### config.mk
export PLATFORM = asap7
export DESIGN_NAME = gshare_ctrl
export DESIGN_NICKNAME = d
export VERILOG_FILES = /design/src/rtl/gshare_ctrl.sv
export SDC_FILE = /design/constraint.sdc
export NUM_CORES = 1
export LEC_CHECK = 0
export BUFFER_PORTS_ARGS = -buffer_cell BUFx2_ASAP7_75t_R
export CAP_MARGIN = 20
export CORE_AREA = 1 1 12 16.6
export CORNER = TC
export CTS_CLUSTER_DIAMETER = 10
export DETAILED_ROUTE_END_ITERATION = 10
export DIE_AREA = 0 0 13 17.6
export GPL_TIMING_DRIVEN = 0
export PLACE_DENSITY = 0.83
export SETUP_SLACK_MARGIN = 50.0
export SLEW_MARGIN = 40
export SYNTH_ARGS = -nofsm -noshare
export SYNTH_HDL_FRONTEND = slang
export SYNTH_SLANG_ARGS = --single-unit
### constraint.sdc
# times in ps, capacitances in fF
create_clock -name clk -period 370 [get_ports clk]
set_clock_uncertainty 15 [all_clocks]
set_input_delay 37 -clock clk [delete_from_list [all_inputs] [get_ports clk]]
set_output_delay 37 -clock clk [all_outputs]
set_load 1 [all_outputs]
### src/rtl/gshare_ctrl.sv
// gshare_ctrl: gshare branch direction predictor controller.
//
// Owns the speculative global history register, forms the gshare index
// (PC xor history) for an external counter table, and schedules the
// counter updates for resolved branches. After reset it initialises every
// table entry to INIT_VAL before it starts predicting.
//
// Ports:
//   clk, rst            clock, asynchronous active-high reset
//   fetch_valid/_pc     prediction request from fetch
//   pred_*              prediction result, carried down the pipe with the branch
//   init_busy           table initialisation in progress (fetch stalls)
//   bht_rindex/rdata    combinational read port of the counter table
//   bht_load/windex/    write port of the counter table
//   bht_wdata
//   res_*               branch resolution from EX, with the carried pred_* values
//   stat_branches       resolved-branch count (wraps)
//   stat_mispredicts    mispredict count (wraps)
//
// Handshake: fetch_valid and res_valid are single-cycle qualifiers with no
// backpressure; a request is consumed in the cycle it is asserted, unless
// init_busy is high, in which case it is ignored.
module gshare_ctrl #(
    parameter int S_INDEX   = 10,
    parameter int HIST_LEN  = 10,
    parameter int CNT_WIDTH = 2,
    parameter logic [CNT_WIDTH-1:0] INIT_VAL = CNT_WIDTH'(1)
) (
    input  logic                 clk,
    input  logic                 rst,
    input  logic                 fetch_valid,
    input  logic [31:0]          fetch_pc,
    output logic                 pred_taken,
    output logic [S_INDEX-1:0]   pred_index,
    output logic [HIST_LEN-1:0]  pred_ghr,
    output logic [CNT_WIDTH-1:0] pred_cnt,
    output logic                 init_busy,
    output logic [S_INDEX-1:0]   bht_rindex,
    input  logic [CNT_WIDTH-1:0] bht_rdata,
    output logic                 bht_load,
    output logic [S_INDEX-1:0]   bht_windex,
    output logic [CNT_WIDTH-1:0] bht_wdata,
    input  logic                 res_valid,
    input  logic                 res_taken,
    input  logic                 res_mispredict,
    input  logic [S_INDEX-1:0]   res_index,
    input  logic [CNT_WIDTH-1:0] res_cnt,
    input  logic [HIST_LEN-1:0]  res_ghr,
    output logic [31:0]          stat_branches,
    output logic [31:0]          stat_mispredicts
);

    typedef enum logic {
        ST_INIT = 1'b0,
        ST_RUN  = 1'b1
    } state_t;

    state_t                 state;
    logic [S_INDEX-1:0]     init_cnt;
    logic [HIST_LEN-1:0]    ghr;
    logic                   upd_valid;
    logic [S_INDEX-1:0]     upd_index;
    logic [CNT_WIDTH-1:0]   upd_data;
    logic [S_INDEX-1:0]     ghr_ext;
    logic                   unused_pc;

    // Saturating counter step: never wraps at either bound.
    function automatic logic [CNT_WIDTH-1:0] sat(input logic [CNT_WIDTH-1:0] c,
                                                 input logic t);
        if (t) begin
            return (c == '1) ? c : c + 1'b1;
        end else begin
            return (c == '0) ? c : c - 1'b1;
        end
    endfunction

    // Shift a new outcome into bit 0, dropping the oldest bit. Written as a
    // loop so it also elaborates for HIST_LEN == 1.
    function automatic logic [HIST_LEN-1:0] shift_in(input logic [HIST_LEN-1:0] h,
                                                     input logic b);
        logic [HIST_LEN-1:0] n;
        n = '0;
        for (int i = HIST_LEN - 1; i > 0; i--) begin
            n[i] = h[i-1];
        end
        n[0] = b;
        return n;
    endfunction

    // Only the word-index bits of the PC participate in the hash.
    assign unused_pc = ^{fetch_pc[31:S_INDEX+2], fetch_pc[1:0]};

    always_comb begin
        ghr_ext = '0;
        ghr_ext[HIST_LEN-1:0] = ghr;
    end

    assign pred_index = fetch_pc[S_INDEX+1:2] ^ ghr_ext;
    assign bht_rindex = pred_index;
    assign pred_cnt   = bht_rdata;
    assign pred_ghr   = ghr;
    assign pred_taken = (state == ST_RUN) ? bht_rdata[CNT_WIDTH-1] : 1'b0;
    assign init_busy  = (state == ST_INIT);

    // Init writes come straight from the init counter so the first entry is
    // written in the very first cycle after reset release. They are gated
    // by rst so the write port is quiet while reset is held.
    always_comb begin
        bht_load   = upd_valid;
        bht_windex = upd_index;
        bht_wdata  = upd_data;
        if (state == ST_INIT) begin
            bht_load   = ~rst;
            bht_windex = init_cnt;
            bht_wdata  = rst ? '0 : INIT_VAL;
        end
    end

    always_ff @(posedge clk or posedge rst) begin
        if (rst) begin
            state            <= ST_INIT;
            init_cnt         <= '0;
            ghr              <= '0;
            upd_valid        <= 1'b0;
            upd_index        <= '0;
            upd_data         <= '0;
            stat_branches    <= '0;
            stat_mispredicts <= '0;
        end else begin
            case (state)
                ST_INIT: begin
                    upd_valid <= 1'b0;
                    init_cnt  <= init_cnt + 1'b1;
                    if (init_cnt == '1) begin
                        state <= ST_RUN;
                    end
                end
                ST_RUN: begin
                    // Update uses the counter value carried with the branch,
                    // so back-to-back resolves never depend on a re-read.
                    upd_valid <= res_valid;
                    if (res_valid) begin
                        upd_index     <= res_index;
                        upd_data      <= sat(res_cnt, res_taken);
                        stat_branches <= stat_branches + 32'd1;
                    end
                    // A mispredict repairs history from the branch's own
                    // snapshot and discards any same-cycle speculative shift.
                    if (res_valid && res_mispredict) begin
                        ghr              <= shift_in(res_ghr, res_taken);
                        stat_mispredicts <= stat_mispredicts + 32'd1;
                    end else if (fetch_valid) begin
                        ghr <= shift_in(ghr, pred_taken);
                    end
                end
                default: state <= ST_INIT;
            endcase
        end
    end

endmodule

==> results by group, run 1 <==
Outcome
  • Status: finished, final reports clean

Setup path
  • CP Class: flop to flop
  • Reg2reg setup slack: 38 ps
  • Critical Path AT: around 370 ps
  • Worst EP required: 406 ps
  • Crit-path slowest cell: DFFASRHQNx1
  • Crit start category: flop
  • CP Max Fanout: 5
  • Critical Path End Type: flop
  • Critical Path Most Common Cell: OR5x1
  • Worst path max stage delay: 75 ps
  • CP Cell Sequence: OR5x1 -> OR3x1 -> OR5x1 -> OR5x1 -> XNOR2x1

Timing
  • Worst slew margin relative to its limit: 0.744
  • Min Clock Period, post-route: about 330 ps
  • Worst-Margin Slew: between 80 and 90 ps
  • Setup_tns: 0 ps
  • Fin. Hold Viols: 0
  • Slew Viols, Final: 0
  • Final setup viols: 0
  • Fin crit share: 0.897
  • Unrepaired setup endpoints after global routing: yes
  • FMAX: 3010 MHz

Floorplan
  • Die height: ~18 um
  • DIE WIDTH: 13 um
  • Total I/O pin count: 173
  • Starting Density: 0.444
  • Placement row count: 57
  • Total Die Area: between 200 and 250 um^2
  • Core Box Area: 169 um^2

Layout
  • Area of the multi-input gates: 32.6 um^2
  • Fillcell total: slightly above 800
  • Share of cells above drive strength 1: 0.482
  • Layout Nets: 882
  • Final Cell Area: approximately 100 um^2
  • N_diodes: 0
  • Area Growth Syn to Fin: 38.6%
  • Final std cells w/o fill: 939
  • Register area: 37.1 um^2

Global routing
  • Total track usage: 0.0852
  • Vias in the first global route: roughly 5400
  • Remaining global-route overflow: 0
  • Global-route wire length before repair: ~2.5 mm
  • Pin count of the biggest net entering global routing: 37

Placement
  • Placed cell count: 846
  • # port buffers: 148
  • RD Place Congestion: 0.517
  • Post-DP Area: 94.1 um^2
  • HPWL after DPL: 1.21 mm

CTS
  • Root buffer selected by CTS: BUFx4
  • Clk slew on worst S/H paths: 36 ps
  • CTS tree: built
  • Worst-skew pair later-pin latency: around 69 ps
  • CTS sink cnt: 98
  • Clk buf depth: 2
  • CTS buffer count: 9
  • Htree depth: 3

Hold path
  • HP Class: primary input to flop

Detailed routing
  • Vias post-DR: 5526
  • DRC: 0
  • Antenna Violating Nets Remaining: 0
  • First-pass DRT Iterations: 3
  • Vias per inst: 5.88
  • DR WL/cell: 1.73 um
  • Total wire length: 1.62 mm
  • Initial DRC count: 110

Run
  • Max-cap viol count: 0

Power and ir drop
  • Leak: around 85 nW
  • Power Density: roughly 5000 nW/um^2
  • Peak supply drop: around 0.0028 V

Logic synthesis
  • Mapped Cells: 484
  • Post-synthesis sequential area ratio: 0.496
  • Syn_area_per_cell: 0.155 um^2
  • Flops & latches, synth: 98
  • Cell variety after synth: 22
  • Synthesized cell area: between 70 and 80 um^2
  • Yosys warnings: 1
[metrics by stage]
stage / worst slack [ps] / utilization / power, mW / hold WS, ps
finish: 38.2 / 0.615 / 0.517 / 5.34
global route: 31.3 / 0.615 / 0.534 / 1.22
CTS: 33.2 / 0.602 / 0.519 / 0.864
detailed placement: 18.8 / 0.558 / 0.332 / 40.3
global placement: -35.6 / 0.552 / 0.330 / 49.1
floorplan: 37.8 / - / 0.302 / 32.7
[cell type report]
cell class,count,share of cell area
Tap cell,114,0.0320
Clock buffer,9,0.00885
Sequential cell,98,0.358
Tie cell,98,0.0413
Inverter,83,0.0364
Multi-Input combinational cell,281,0.314
Buffer,21,0.0181
Timing Repair Buffer,228,0.175
Clock inverter,7,0.0156
[registers in the layout, summed over array words and instances (netlist names)]
register          flops
init_cnt             10
pred_ghr             10
stat_branches        32
stat_mispredicts     32
state                 1
upd_data              2
upd_index            10
upd_valid             1
[cell usage in the layout, fill, tap and decap left out, types with 3 or more instances in the layout]
cell         netlist  layout
OA21x2            14      14
AOI21x1           21      21
BUFx2             21     202
OAI21x1            7       7
AND2x2            19      19
OA211x2           10      10
XOR2x2             5       5
TIEHIx1            1      98
XNOR2x2           69      69
BUFx6f             0       4
OR4x1             29      29
INVx1             82      81
OR2x2              8       8
BUFx3              0      38
XNOR2x1            3       3
BUFx4              0       9
DFFASRHQNx1       98      98
NAND2x1           25      23
BUFx12f            0       3
NOR2x1             9       9
OR3x1             43      41
OR5x1             14      14
[repair_timing]
item                       in CTS  in global routing
hold endpoints to repair       69                  1
resized for setup               9                 16
hold buffers                   36                  1
setup buffers                  22                 17
cloned                          0                  1
setup endpoints to repair      40                 36
pin swaps                      17                 14
[critical path, delay by kind of cell (launching register included)]
kind / cells / cell delay [ps]
DFF: 1 / 75
xor gates and xnor gates: 1 / 15
and+or+nand+nor: 4 / 207
[Yosys cell counts (all sizes together)]
cell       count  share of area
AND2          19          0.022
XOR2           5          0.011
OAI21          7          0.011
OR5           14          0.022
BUF           21          0.020
DFFASRHQN     98           0.50
AOI21         21          0.033
MAJ            2         0.0035
OR4           29          0.040
OA21          14          0.019
TIEHI          1        0.00058
OR3           43          0.050
NOR2           9          0.011
INV           83          0.049
XNOR2         72           0.15
NAND2         25          0.029
AND3           1         0.0012
AO21           2         0.0023
OA211         10          0.016
OR2            8         0.0094
[report_power, final]
part           total, mW  switching, mW  leakage (nW)  internal [mW]
logic             0.0818         0.0395          65.3         0.0422
clock network      0.184          0.126          2.13         0.0588
registers          0.251        0.00918          17.6          0.242
[layer usage]
layer	wire (um)	track usage	up-vias
M3	859	0.188	317
M7	0	0	-
M4	159	0.0268	98
M1	-	-	2130
M5	85	0.0333	0
M2	520	0.166	2981
M6	0	0	0
[final timing paths]
path	from	end	depth (start not counted)
setup / recovery	stat_branches[10]	stat_branches[31]	5
hold / removal	res_index[7]	upd_index[7]	4
setup reg to reg	stat_branches[10]	stat_branches[31]	5
hold reg to reg	pred_ghr[9]	pred_ghr[9]	1
max in group asynchronous	rst	stat_branches[4]	6
min in group asynchronous	rst	pred_ghr[6]	5
[cells by family (layout without fill, tap and decap cells)]
group	count (synthesis)	after routing	share of synthesized area
buf+inv	104	348	0.0692
compound gates	54	54	0.0807
xor+xnor	77	77	0.166
simple gates	148	148	0.184
flops	98	98	0.496
other cells	1	98	0.000584
fa+ha+maj	2	2	0.00351
Note: power is estimated with default switching activity, not from simulation.
==> inputs of run 2 (changes only) <==
--- a/config.mk
+++ b/config.mk
@@ -14,6 +14,7 @@
 export DIE_AREA = 0 0 13 17.6
 export GPL_TIMING_DRIVEN = 0
 export PLACE_DENSITY = 0.83
+export RECOVER_POWER = 50
 export SETUP_SLACK_MARGIN = 50.0
 export SLEW_MARGIN = 40
 export SYNTH_ARGS = -nofsm -noshare
==> results by group, run 2 (synthesis gave the netlist of run 1 again) <==
Outcome
  • Status: finished, final reports clean (unchanged)

Run
  • Max-cap viol count: 0 (unchanged)

Floorplan
  • Starting Density: 0.444 (unchanged)
  • Die height: 17.6 um (unchanged)
  • Total Die Area: 229 um^2 (unchanged)
  • Core Box Area: 169 um^2 (unchanged)
  • DIE WIDTH: 13 um (unchanged)
  • Placement row count: 57 (unchanged)
  • Total I/O pin count: 173 (unchanged)

Detailed routing
  • DRC: 0 (unchanged)
  • First-pass DRT Iterations: 3 (unchanged)
  • Total wire length: 1.63 mm (was 1.62 mm)
  • Wl on M2: 518 um (was 520 um)
  • Antenna Violating Nets Remaining: 0 (unchanged)
  • M4 wire len: 154 um (was 159 um)
  • DR WL/cell: 1.73 um (about the same)
  • Vias post-DR: 5550 (was 5526)
  • M3 WL: 871 um (was 859 um)
  • Vias per inst: 5.91 (was 5.88)
  • Initial DRC count: 94 (was 110)

Global routing
  • Global-route wire length before repair: 2.51 mm (unchanged)
  • Remaining global-route overflow: 0 (unchanged)
  • Total track usage: 0.0852 (unchanged)
  • Pin count of the biggest net entering global routing: 37 (unchanged)
  • Vias in the first global route: 5396 (unchanged)

Layout
  • Fillcell total: 837 (was 828)
  • Register area: 37.1 um^2 (unchanged)
  • Share of cells above drive strength 1: 0.480 (was 0.482)
  • N_diodes: 0 (unchanged)
  • Most common cell after layout, fill and taps aside: BUFx2 (unchanged)
  • Area of the multi-input gates: 32.6 um^2 (about the same)
  • Top flop regs: stat_branches: 32 flops, stat_mispredicts: 32 flops (unchanged)
  • Final std cells w/o fill: 939 (unchanged)
  • Most frequent cells in the layout: BUFx2, DFFASRHQNx1, TIEHIx1 (unchanged)
  • Area Growth Syn to Fin: 37.3% (was 38.6%)
  • Util after Layout: 0.609 (was 0.615)
  • Final Cell Area: 103 um^2 (was 104 um^2)
  • Layout Nets: 882 (unchanged)

Timing
  • Worst-Margin Slew: 172 ps (was 82.0 ps)
  • Fin. Hold Viols: 0 (unchanged)
  • Worst slew margin relative to its limit: 0.462 (was 0.744)
  • Fin crit share: 0.897 (about the same)
  • Slew Viols, Final: 0 (unchanged)
  • Final setup viols: 0 (unchanged)
  • Hold Slack: 5.39 ps (was 5.34 ps)
  • Setup WS post-layout: 38.1 ps (was 38.2 ps)
  • FMAX: 3010 MHz (about the same)
  • Setup_tns: 0 ps (unchanged)
  • Min Clock Period, post-route: 332 ps (about the same)
  • Unrepaired setup endpoints after global routing: yes (unchanged)

Setup path
  • Critical Path AT: 368 ps (about the same)
  • CP Class: flop to flop (unchanged)
  • Crit start category: flop (unchanged)
  • CP Cell Sequence: OR5x1 -> OR3x1 -> OR5x1 -> OR5x1 -> XNOR2x1 (unchanged)
  • Worst EP required: 406 ps (about the same)
  • Critical Path End Type: flop (unchanged)
  • Reg2reg setup slack: 38 ps (about the same)
  • Cell family with most CP delay: simple AND/OR/NAND/NOR gates (unchanged)
  • R2R cell count: 5 (unchanged)
  • Worst flop-to-flop path endpoint: stat_branches[31] (unchanged)
  • Reg-to-reg startpoint: stat_branches[10] (unchanged)
  • WP buf/inv: 0 (unchanged)
  • Crit-path slowest cell: DFFASRHQNx1 (unchanged)
  • CP Max Fanout: 5 (unchanged)
  • Critical Path Most Common Cell: OR5x1 (unchanged)
  • Worst path max stage delay: 75 ps (about the same)

CTS
  • Root buffer selected by CTS: BUFx4 (unchanged)
  • Clk slew on worst S/H paths: 36 ps (about the same)
  • CTS buffer count: 9 (unchanged)
  • Worst-skew pair later-pin latency: 69 ps (about the same)
  • CTS sink cnt: 98 (unchanged)
  • CTS tree: built (unchanged)
  • Htree depth: 3 (unchanged)
  • Clk buf depth: 2 (unchanged)

Placement
  • Post-DP Area: 94.1 um^2 (unchanged)
  • # port buffers: 148 (unchanged)
  • Placed cell count: 846 (unchanged)
  • RD Place Congestion: 0.517 (unchanged)
  • Worst slack, placed: 18.8 ps (unchanged)
  • HPWL after DPL: 1.21 mm (unchanged)

Hold path
  • HP Class: primary input to flop (unchanged)
  • WHS Path Cells: 4 (unchanged)
  • Hold path endpoint: upd_index[7] (unchanged)
  • Hold Startpoint: res_index[7] (unchanged)

Power and ir drop
  • Power share of the clock group: 0.358 (was 0.356)
  • Reg power frac: 0.488 (was 0.486)
  • NetSw: 0.174 mW (about the same)
  • Switch share: 0.338 (was 0.337)
  • Comb power frac: 0.153 (was 0.158)
  • Power Density: 5010 nW/um^2 (was 4990 nW/um^2)
  • Total power: 0.515 mW (was 0.517 mW)
  • Leak: 82.8 nW (was 84.9 nW)
  • Peak supply drop: 0.00311 V (was 0.00276 V)
  • Int Power: 0.341 mW (was 0.343 mW)
[run 2: area by class of cell]
class	count	share of cell area
Buffer	21	0.0176
Tap cell	114	0.0323
Sequential cell	98	0.362
Clock buffer	9	0.00894
Multi-Input combinational cell	281	0.317
Timing Repair Buffer	228	0.169
Tie cell	98	0.0417
Inverter	83	0.0363
Clock inverter	7	0.0157
[run 2: layer usage]
metal / GRT usage / part of all wire
M5: 0.0333 / 0.052
M2: 0.166 / 0.32
M6: 0 / 0
M4: 0.0268 / 0.095
M7: 0 / 0
M3: 0.188 / 0.53
[run 2: worst max path at each step]
stage	start	to	slack, ps	cells past startpoint
2_1_floorplan	stat_branches[9]	stat_branches[27]	38	5
3_3_place_gp	rst	stat_branches[29]	-36	2
3_5_place_dp	stat_branches[9]	stat_branches[31]	19	5
4_1_cts	stat_branches[10]	stat_branches[31]	33	5
5_1_grt	stat_branches[10]	stat_branches[31]	31	5
6_report	stat_branches[10]	stat_branches[31]	38	5
[run 2: power by group through the flow]
stage	clock network (mW)	logic [mW]	registers [mW]
3_5_place_dp	0	0.0721	0.260
6_report	0.184	0.0789	0.251
4_1_cts	0.187	0.0800	0.252
2_1_floorplan	0	0.0426	0.260
5_1_grt	0.195	0.0835	0.252
3_3_place_gp	0	0.0681	0.261
[run 2: repair_timing]
item,in CTS,in global routing
pin swaps,17,14
cloned,0,1
setup endpoints to repair,40,36
hold buffers,36,1
endpoints found under the hold margin,69,1
resized for setup,9,16
setup buffers,22,17
[run 2: worst register-to-register path, stage delays in order, from the launching register on]
cell and delay, ps:
DFFASRHQNx1 75, OR5x1 54, OR3x1 44, OR5x1 56
OR5x1 55, XNOR2x1 15
==> inputs of run 3 (changes only) <==
==> constraint.sdc (replaced) <==
# times in ps, capacitances in fF
create_clock -name clk -period 360 [get_ports clk]
set_clock_uncertainty 15 [all_clocks]
set_input_delay 36 -clock clk [delete_from_list [all_inputs] [get_ports clk]]
set_output_delay 36 -clock clk [all_outputs]
set_load 1 [all_outputs]
==> results by group, run 3 (synthesis gave the netlist of run 1 again) <==
Outcome
  • Status: finished, final reports clean (unchanged)

Setup path
  • R2R cell count: 5 (unchanged)
  • Crit-path slowest cell: DFFASRHQNx1 (unchanged)
  • Critical Path Most Common Cell: OR5x1 (unchanged)
  • Worst EP required: 394 ps (was 406 ps)
  • Critical Path AT: 374 ps (was 368 ps)
  • CP Cell Sequence: OR5x1 -> OR3x1 -> OR5x1 -> OR5x1 -> XNOR2x1 (unchanged)
  • Worst flop-to-flop path endpoint: stat_branches[31] (unchanged)
  • Cell family with most CP delay: simple AND/OR/NAND/NOR gates (unchanged)
  • Reg2reg setup slack: 20 ps (was 38 ps)
  • Critical Path End Type: flop (unchanged)
  • Worst path max stage delay: 71 ps (was 75 ps)
  • CP Class: flop to flop (unchanged)
  • CP Max Fanout: 5 (unchanged)
  • WP buf/inv: 0 (unchanged)
  • Crit start category: flop (unchanged)
  • Reg-to-reg startpoint: stat_branches[11] (was stat_branches[10])

CTS
  • CTS buffer count: 9 (unchanged)
  • Clk slew on worst S/H paths: 33 ps (was 36 ps)
  • CTS sink cnt: 98 (unchanged)
  • Worst-skew pair later-pin latency: 68 ps (was 69 ps)
  • Root buffer selected by CTS: BUFx4 (unchanged)
  • CTS tree: built (unchanged)
  • Clk buf depth: 2 (unchanged)
  • Htree depth: 3 (unchanged)

Placement
  • Post-DP Area: 94.0 um^2 (was 94.1 um^2)
  • Placed cell count: 845 (was 846)
  • RD Place Congestion: 0.518 (was 0.517)
  • # port buffers: 148 (unchanged)
  • HPWL after DPL: 1.20 mm (was 1.21 mm)

Hold path
  • HP Class: primary input to flop (unchanged)
  • WHS Path Cells: 3 (was 4)
  • Hold Startpoint: res_cnt[1] (was res_index[7])
  • Hold path endpoint: upd_data[1] (was upd_index[7])

Power and ir drop
  • Total power: 0.518 mW (was 0.515 mW)
  • NetSw: 0.168 mW (was 0.174 mW)
  • Reg power frac: 0.499 (was 0.488)
  • Leak: 87.8 nW (was 82.8 nW)
  • Power Density: 4980 nW/um^2 (was 5010 nW/um^2)
  • Int Power: 0.350 mW (was 0.341 mW)
  • Switch share: 0.324 (was 0.338)
  • Peak supply drop: 0.00237 V (was 0.00311 V)
  • Comb power frac: 0.160 (was 0.153)
  • Power share of the clock group: 0.341 (was 0.358)

Detailed routing
  • Initial DRC count: 66 (was 94)
  • Vias per inst: 5.96 (was 5.91)
  • DR WL/cell: 1.74 um (was 1.73 um)
  • Vias post-DR: 5634 (was 5550)
  • Total wire length: 1.64 mm (was 1.63 mm)
  • First-pass DRT Iterations: 3 (unchanged)
  • DRC: 0 (unchanged)
  • Antenna Violating Nets Remaining: 0 (unchanged)

Global routing
  • Remaining global-route overflow: 0 (unchanged)
  • Pin count of the biggest net entering global routing: 45 (was 37)
  • Vias in the first global route: 5612 (was 5396)
  • Global-route wire length before repair: 2.60 mm (was 2.51 mm)
  • Total track usage: 0.0883 (was 0.0852)

Floorplan
  • DIE WIDTH: 13 um (unchanged)
  • Total Die Area: 229 um^2 (unchanged)
  • Die height: 17.6 um (unchanged)
  • Core Box Area: 169 um^2 (unchanged)
  • Starting Density: 0.444 (unchanged)
  • Placement row count: 57 (unchanged)
  • Total I/O pin count: 173 (unchanged)

Layout
  • N_diodes: 0 (unchanged)
  • Top flop regs: stat_branches: 32 flops, stat_mispredicts: 32 flops (unchanged)
  • Share of cells above drive strength 1: 0.486 (was 0.480)
  • Area Growth Syn to Fin: 38.9% (was 37.3%)
  • Most frequent cells in the layout: BUFx2, DFFASRHQNx1, TIEHIx1 (unchanged)
  • Layout Nets: 889 (was 882)
  • Fillcell total: 846 (was 837)
  • Most common cell after layout, fill and taps aside: BUFx2 (unchanged)
  • Final std cells w/o fill: 946 (was 939)
  • Area of the multi-input gates: 33.2 um^2 (was 32.6 um^2)
  • Register area: 37.1 um^2 (unchanged)
  • Final Cell Area: 104 um^2 (was 103 um^2)

Timing
  • Unrepaired setup endpoints after global routing: yes (unchanged)
  • Final setup viols: 0 (unchanged)
  • Fin crit share: 0.944 (was 0.897)
  • Setup_tns: 0 ps (unchanged)
  • Fin. Hold Viols: 0 (unchanged)
  • Worst slew margin relative to its limit: 0.357 (was 0.462)
  • Worst-Margin Slew: 206 ps (was 172 ps)
  • Min Clock Period, post-route: 340 ps (was 332 ps)
  • FMAX: 2940 MHz (was 3010 MHz)
  • Slew Viols, Final: 0 (unchanged)

Run
  • Max-cap viol count: 0 (unchanged)
==> run 3: cell types whose count changed in the layout (fill, tap and decap cells not counted), moves of 2 or more <==
| cell | delta |
|---|---|
| BUFx3 | +13 |
| AND2x2 | -9 |
| BUFx2 | -12 |
| AND2x4 | +9 |
| BUFx6f | +4 |
| BUFx12f | +2 |
==> run 3: worst max path at each step <==
stage          cells after the start               from                end  slack (ps)
2_1_floorplan                      5   stat_branches[9]  stat_branches[27]          28
3_3_place_gp                       5   stat_branches[9]  stat_branches[31]          10
3_5_place_dp                       5   stat_branches[9]  stat_branches[31]           9
4_1_cts                            5  stat_branches[10]  stat_branches[31]          15
5_1_grt                            5  stat_branches[10]  stat_branches[31]          11
6_report                           5  stat_branches[11]  stat_branches[31]          20
==> run 3: worst reg2reg max path, stage by stage, from the launching register on <==
cell         delay (ps)
DFFASRHQNx1          71
OR5x1                64
OR3x1                46
OR5x1                55
OR5x1                56
XNOR2x1              15
==> run 3: area by class of cell <==
| cell class | count | share of cell area |
|---|---|---|
| Sequential cell | 98 | 0.357 |
| Multi-Input combinational cell | 281 | 0.319 |
| Timing Repair Buffer | 234 | 0.178 |
| Tie cell | 98 | 0.0412 |
| Inverter | 83 | 0.0356 |
| Tap cell | 114 | 0.0320 |
| Buffer | 21 | 0.0185 |
| Clock buffer | 10 | 0.00954 |
| Clock inverter | 6 | 0.00786 |
| Timing Repair inverter | 1 | 0.000421 |
==> run 3: what timing repair did <==
item | 4_1_cts | 5_1_grt
setup buffers | 30 | 16
pin swaps | 21 | 17
gates resized for setup | 16 | 42
hold buffers | 36 | 0
hold endpoints to repair | 76 | 0
endpoints found under the setup margin | 54 | 50
cloned | 1 | 2
==> run 3: per-layer routing <==
layer  up-vias  wire length [um]  GRT usage
M1        2146                 -          -
M2        3070               521      0.169
M3         325               893      0.203
M4          93               151     0.0261
M5           0                77     0.0281
M6           0                 0          0
M7           -                 0          0
==> run 3: through the flow <==
stage | worst slack [ps] | utilization | hold slack, ps
after detailed placement | 8.88 | 0.557 | 36.6
after CTS | 15.4 | 0.602 | 2.22
after floorplan | 28.1 | - | 31.7
final | 20.3 | 0.616 | 5.12
after global placement | 9.58 | 0.553 | 48.1
after global routing | 11.3 | 0.616 | 1.63
==> run 3: power groups by stage <==
stage	registers, mW	logic [mW]	clock network (mW)
after detailed placement	0.267	0.0735	0
after CTS	0.258	0.0842	0.180
after floorplan	0.266	0.0438	0
after global routing	0.259	0.0883	0.188
final	0.258	0.0831	0.176
after global placement	0.268	0.0701	0
